<file path="config.mk">
export PLATFORM = asap7
export DESIGN_NAME = serial_transmit
export DESIGN_NICKNAME = d
export VERILOG_FILES = /design/src/rtl/serial_transmit.sv
export SDC_FILE = /design/constraint.sdc
export NUM_CORES = 1
export LEC_CHECK = 0
export ABC_CLOCK_PERIOD_IN_PS = 210
export BUFFER_PORTS_ARGS = -buffer_cell BUFx3_ASAP7_75t_R
export CAP_MARGIN = 25
export CORE_MARGIN = 1.2
export CORE_UTILIZATION = 40
export CORNER = BC
export CTS_BUF_LIST = BUFx4_ASAP7_75t_R BUFx8_ASAP7_75t_R
export DETAILED_ROUTE_END_ITERATION = 8
export PLACE_DENSITY = 0.68
export SLEW_MARGIN = 20
export SYNTH_ARGS = -nofsm -noshare
export SYNTH_HDL_FRONTEND = slang
export SYNTH_SLANG_ARGS = --single-unit
</file>
<file path="constraint.sdc">
# times in ps, capacitances in fF
create_clock -name i_clk -period 210 [get_ports i_clk]
set_input_delay 10.5 -clock i_clk [delete_from_list [all_inputs] [get_ports i_clk]]
set_output_delay 10.5 -clock i_clk [all_outputs]
set_load 10 [all_outputs]
</file>
<file path="src/rtl/serial_transmit.sv">
// Parallel-to-serial framer: start 0, WIDTH data bits LSB first, stop 1, each bit SAMPLES clocks.
// Optional even-parity bit before stop when SERIAL_TX_PARITY_EN is defined.
module serial_transmit #(
  parameter int SAMPLES = 16,
  parameter int WIDTH   = 8
) (
  input  logic             i_clk,
  input  logic             i_reset,
  input  logic [WIDTH-1:0] i_data_in,
  input  logic             i_load,
  output logic             o_data_out,
  output logic             o_busy,
  output logic             o_done
);

  localparam int CW = (SAMPLES > 1) ? $clog2(SAMPLES) : 1;
  localparam int BW = (WIDTH > 1) ? $clog2(WIDTH) : 1;
  localparam logic [CW-1:0] LAST_CNT = CW'(SAMPLES - 1);
  localparam logic [BW-1:0] LAST_BIT = BW'(WIDTH - 1);

  // IDLE line high | START line 0 | DATA r_data[r_bit] | PARITY ^r_data | STOP line 1
  typedef enum logic [2:0] {
    S_IDLE,
    S_START,
    S_DATA,
`ifdef SERIAL_TX_PARITY_EN
    S_PARITY,
`endif
    S_STOP
  } state_t;

  state_t           r_state;
  state_t           w_state_nxt;
  logic [CW-1:0]    r_cnt;
  logic [BW-1:0]    r_bit;
  logic [BW-1:0]    w_bit_nxt;
  logic [WIDTH-1:0] r_data;
  logic             r_data_out;
  logic             w_line_nxt;
  logic             w_wrap;

  assign w_wrap = (r_cnt == LAST_CNT);

  always_ff @(posedge i_clk) begin
    if (i_reset) begin
      r_state    <= S_IDLE;
      r_cnt      <= '0;
      r_bit      <= '0;
      r_data     <= '0;
      r_data_out <= 1'b1;
    end else begin
      r_state    <= w_state_nxt;
      r_cnt      <= (r_state == S_IDLE || w_wrap) ? '0 : r_cnt + CW'(1);
      r_bit      <= w_bit_nxt;
      r_data_out <= w_line_nxt;
      if (r_state == S_IDLE && i_load) begin
        r_data <= i_data_in;
      end
    end
  end

  always_comb begin
    w_state_nxt = r_state;
    w_bit_nxt   = '0;
    case (r_state)
      S_IDLE: begin
        if (i_load) w_state_nxt = S_START;
      end
      S_START: begin
        if (w_wrap) w_state_nxt = S_DATA;
      end
      S_DATA: begin
        w_bit_nxt = r_bit;
        if (w_wrap) begin
          if (r_bit == LAST_BIT) begin
            w_bit_nxt = '0;
`ifdef SERIAL_TX_PARITY_EN
            w_state_nxt = S_PARITY;
`else
            w_state_nxt = S_STOP;
`endif
          end else begin
            w_bit_nxt = r_bit + BW'(1);
          end
        end
      end
`ifdef SERIAL_TX_PARITY_EN
      S_PARITY: begin
        if (w_wrap) w_state_nxt = S_STOP;
      end
`endif
      S_STOP: begin
        if (w_wrap) w_state_nxt = S_IDLE;
      end
      default: w_state_nxt = S_IDLE;
    endcase
  end

  // Line level is computed for the upcoming state so data_out stays a plain register.
  always_comb begin
    w_line_nxt = 1'b1;
    case (w_state_nxt)
      S_START:  w_line_nxt = 1'b0;
      S_DATA:   w_line_nxt = r_data[w_bit_nxt];
`ifdef SERIAL_TX_PARITY_EN
      S_PARITY: w_line_nxt = ^r_data;
`endif
      default:  w_line_nxt = 1'b1;
    endcase
  end

  assign o_data_out = r_data_out;
  assign o_busy     = (r_state != S_IDLE);
  assign o_done     = (r_state == S_STOP) && w_wrap;

endmodule

</file>
======== Word-level counts from Yosys, hierarchy flattened ========
Cells that the tools add are included.
word-level totals
  bits of input ports ..................... 11
  memories ................................ 0
  bits in writable memories ............... 0
  logic and storage cells ................. 33
  memory bits (read-only) ................. 0
  flip-flop bits (word level) ............. 19
  latch bits .............................. 0
  output and inout port bits .............. 3
operators by class
  magnitude comparators ................... 1
  shift operators ......................... 0
  div/mod/pow operators ................... 0
  eq/ne operators ......................... 7
  bitwise logic cells ..................... 0
  add/sub/neg operators ................... 2
  $mul .................................... 0
  reductions and logical operators ........ 6
  multiplexer cells ....................... 12
operators by type and width
  cell                                                         count
  two-way mux 3 bit                                            8
  case mux 3 bit (4 select lines)                              1
  equality test 3 x 2 -> 1 bit (second input constant)         3
  equality test 3 x 1 -> 1 bit (second input constant)         2
  adder 4 x 1 -> 4 bit (second input constant)                 1
  equality test 4 bit (second input constant)                  1
  less-than comparator 3 x 4 -> 1 bit (second input constant)  1
  adder 3 x 1 -> 3 bit (second input constant)                 1
  binary-select mux 1 bit (select 3 bit)                       1
  equality test 3 bit (second input constant)                  1
  zero test 3 bit                                              1
  nonzero test 3 bit                                           1
  logical AND 1 bit                                            2
  case mux 1 bit (2 select lines)                              1
  OR reduction 2 bit                                           1
  logical OR 1 bit                                             1
  two-way mux 1 bit                                            1

======== Depth between registers and ports, before layout ========
  word-level depth ........................ 7
  depth in mapped cells ................... 7
  mapped depth without buffers ............ 6

======== Worst setup path before layout ========
Ideal clock, no wire load.
  path kind ............................... register to register
  from .................................... register r_state[0]
  to ...................................... register r_data[6]
  slack ................................... 0.6 ps
  cell stages (with the launch flop) ...... 8
  period minus slack after synthesis ...... 209.4 ps
  data required time ...................... 199.9 ps
  buffers on the path ..................... 3
  setup time .............................. 10.1 ps
  arrival time ............................ 199.3 ps
  path through ............................ DFFHQNx1 > BUFx3 > NAND2x1 > OR2x2 > BUFx2 > BUFx2 > NAND2x1 > OA211x2
on the way
  longest elaborated chain between the ends .. 2
ends and longest elaborated chain
  element                 RTL line  source
  start, declared         32        state_t r_state;
  start signal, assigned  52        r_state <= w_state_nxt;
  zero test 3 bit         56        if (r_state == S_IDLE && i_load) begin
  logical AND 1 bit       56
  end signal, assigned    57        r_data <= i_data_in;
  end, declared           37        logic [WIDTH-1:0] r_data;
No other way between the ends.
A chain may end at the register's enable or synchronous reset.

======== Worst setup path after layout ========
  from .................................... register r_cnt[2]
  to ...................................... register r_data_out, in the netlist o_data_out
on the way
  longest elaborated chain between the ends .. 6
  elaborated cells between the ends (all ways) .. 12
  classes of those cells .................. 3 x eq/ne; 9 x mux
ends and longest elaborated chain
  element                                  RTL line  source
  start, declared                          34        logic [CW-1:0] r_cnt;
  start signal, assigned                   53        r_cnt <= (r_state == S_IDLE || w_wrap) ? '0 : r_cnt + CW'(1);
  equality test 4 bit (*)                  42        assign w_wrap = (r_cnt == LAST_CNT);
  two-way mux 3 bit                        74        if (w_wrap) begin
  two-way mux 3 bit                        65        case (r_state)
  binary-select mux 1 bit (select 3 bit)   104       S_DATA: w_line_nxt = r_data[w_bit_nxt];
  two-way mux 1 bit (implied by the code)  104
  case mux 1 bit (2 select lines) (*)      102       case (w_state_nxt)
  end signal, assigned                     55        r_data_out <= w_line_nxt;
  end, declared                            38        logic r_data_out;
Every way passes the cells marked *; elsewhere a longest branch is shown, timed or not. The select of a mux whose other input is x is not followed.

==> results.json <==
{
  "setup_slack_ps": 9.49,
  "final_layout_size_suffix_gt1_share_pct": 40.3,
  "drt_wl_total_um": 265,
  "synthCells": 115,
  "place_inst": 172,
  "cts_buffer_depth": 2,
  "arrival_ps": 230,
  "finalHoldViolCount": 0,
  "grt_pass1_wl_um": 457,
  "synth_area_per_cell_sq_um": 0.124,
  "finClkSkew_ps": 1.36,
  "fmax_mhz": 4990,
  "synth_nets": 126,
  "antennaDiodeCount": 0,
  "via_count": 1121,
  "finalWorstPathRequiredPeriod_ps": 201,
  "cp_num_buf_inv": 1,
  "drtPass1Iterations": 3,
  "worst_slew_pin_slew_ps": 72.7,
  "grt_max_degree": 18,
  "ys_seq_elements": 18,
  "power_density_mw_per_mm2": 15700,
  "synth_cell_types": 24,
  "fin_setup_tns_ps": 0,
  "ir_worst_vdd_v": 0.00698,
  "yosys-top-cells-area": "DFFHQNx1 37%, OA211x2 11%, NAND2x1 8.6%",
  "relSlewSlack_pct": 77.3,
  "rsz0062_at_grt": "false",
  "post-cts-setup-buffer-count": 0,
  "maxSlewViolCount": 0,
  "place.gp.congestion": 0.467,
  "pin_count": 14,
  "ys_seq_area_share_pct": 36.8,
  "vias_per_cell": 6.03,
  "area_growth_pct": 26.8,
  "grt.total_usage_pct": 5.05,
  "crit_type": "flop to flop",
  "core_sq_um": 33.4,
  "fp.dieArea_sq_um": 70.0,
  "fill_cells": 173,
  "drt_first_iter_violations": 23,
  "io_buffers": 13,
  "instances_no_fill": 186,
  "required_ps": 239,
  "grt-ovfl-total": 0,
  "start_util_pct": 42.7,
  "utilization_pct": 54.1,
  "final_cell_mix": "22 x BUFx3, 18 x DFFHQNx1, 14 x NAND2x1, 13 x OR3x1, 13 x OA211x2",
  "cts-resized-gates": 0,
  "final-setup-viol-count": 0,
  "cap_viol_max_count": 0,
  "hold_path.class": "primary input to flop",
  "cpMaxStageDelayCell": "DFFHQNx1",
  "cts-buffers-inserted": 3,
  "clk_latency_ps": 38,
  "grt_pass1_vias": 1063,
  "wl_per_cell_um": 1.42,
  "path_max_fanout": 8,
  "die_w_um": 8.37,
  "outcome": "finished clean",
  "final_common_cell": "BUFx3",
  "clk_pin_slew_ps": 16,
  "ant_nets": 0,
  "cpPeakStageDelay_ps": 45,
  "drc": 0,
  "dp_hpwl_um": 191,
  "synth_top_cell_by_area": "DFFHQNx1",
  "cts.sinks": 18,
  "synth_top_area_share_pct": 36.8,
  "cts.htree.levels": 1,
  "cp_top_family": "simple AND/OR/NAND/NOR gates",
  "min_period_over_period_pct": 95.5,
  "place_ws_ps": 10.1,
  "start_kind": "flop",
  "yosysWarnings": 1,
  "synth_area_sq_um": 14.2,
  "fp.dieH_um": 8.37,
  "end_kind": "flop",
  "nNetsFinal": 156,
  "root_buffer": "BUFx4",
  "rows": 21,
  "crit_chain": "OR4x1 > BUFx6f > OR3x1 > AO21x1 > OA211x2 > AND4x1 > AOI211x1",
  "p_leak_uw": 0.0117,
  "cts_tree": "built"
}
cell families (layout without fill, tap and decap cells):
group | Yosys count | after routing | synth area share [%]
AND/OR/NAND/NOR | 50 | 50 | 32.2
AO/OA/AOI/OAI | 27 | 27 | 20.8
flip-flops | 18 | 18 | 36.8
buffers and inverters | 18 | 47 | 7.88
XOR/XNOR | 2 | 2 | 2.25
path summary, 6_finish.rpt:
check / startpoint / slack [ps] / depth (start not counted) / endpoint
worst max-delay path: r_cnt[2]$_SDFF_PP0_ / 9 / 7 / o_data_out$_SDFF_PP1_
worst min-delay path: i_data_in[6] / 2 / 3 / r_data[6]$_SDFFE_PP0P_
worst max register to register: r_cnt[2]$_SDFF_PP0_ / 9 / 7 / o_data_out$_SDFF_PP1_
worst min register to register: r_cnt[2]$_SDFF_PP0_ / 49 / 2 / r_cnt[2]$_SDFF_PP0_
sequential cells by signal, indices dropped and copies added (netlist names):
signal	cells
o_data_out	1
r_bit	3
r_state	2
r_cnt	4
r_data	8
repair_timing:
action | CTS | global route
hold buffers | 10 | 0
setup endpoints to repair | 0 | 0
endpoints found under the hold margin | 11 | 0
cell usage after synthesis:
| cell | n |
|---|---|
| DFFHQNx1 | 18 |
| OR5x1 | 2 |
| OA21x2 | 1 |
| NAND2x1 | 14 |
| AND4x1 | 2 |
| BUFx2 | 5 |
| XNOR2x2 | 1 |
| INVx1 | 10 |
| NAND3x1 | 1 |
| OA211x2 | 13 |
| AND3x1 | 7 |
| OR3x1 | 13 |
| BUFx3 | 2 |
| AO22x1 | 1 |
| AND2x2 | 2 |
| AOI211x1 | 1 |
| AO21x2 | 1 |
| NOR2x1 | 3 |
| XOR2x2 | 1 |
| OAI21x1 | 2 |
| OR4x1 | 4 |
| AO21x1 | 8 |
| BUFx6f | 1 |
| OR2x2 | 2 |
worst register-to-register path: cells and delay by family (launching register included):
family	cells	stage delay, ps
simple gates	3	77
flops	1	45
compound gates	3	51
buf+inv	1	19
per-layer routing:
metal	global-route usage, %	wire length (um)	part of all wire, %
M4	1.86	13	4.9
M6	0	0	0
M2	10.8	110	42
M3	10.4	133	50
M5	1.49	8	3.0
M7	0	0	0
through the flow:
stage / power, uW / cell area, sq um / hold WS [ps]
after floorplan: 177 / 14.2 / 9.16
after global routing: 291 / 18.1 / 1.03
after global placement: 185 / 16.9 / 23.0
final: 284 / 18.1 / 1.93
after CTS: 285 / 18.1 / 1.70
after detailed placement: 186 / 16.9 / 22.7
layout make-up:
type / instances / area, sq um / share of cell area (%)
inverter: 10 / 0.437 / 2.42
multi-input combinational: 79 / 7.87 / 43.6
timing repair buffer: 33 / 2.80 / 15.5
sequential: 18 / 5.25 / 29.1
clock buffer: 4 / 0.481 / 2.66
tap: 42 / 1.22 / 6.78
where the power goes:
group,internal (uW),switching (uW),leakage [uW]
sequential,136,6.67,0.00290
combinational,24.3,18.7,0.00840
clock,55.6,42.4,0.000381
(Power assumes the default switching activity.)
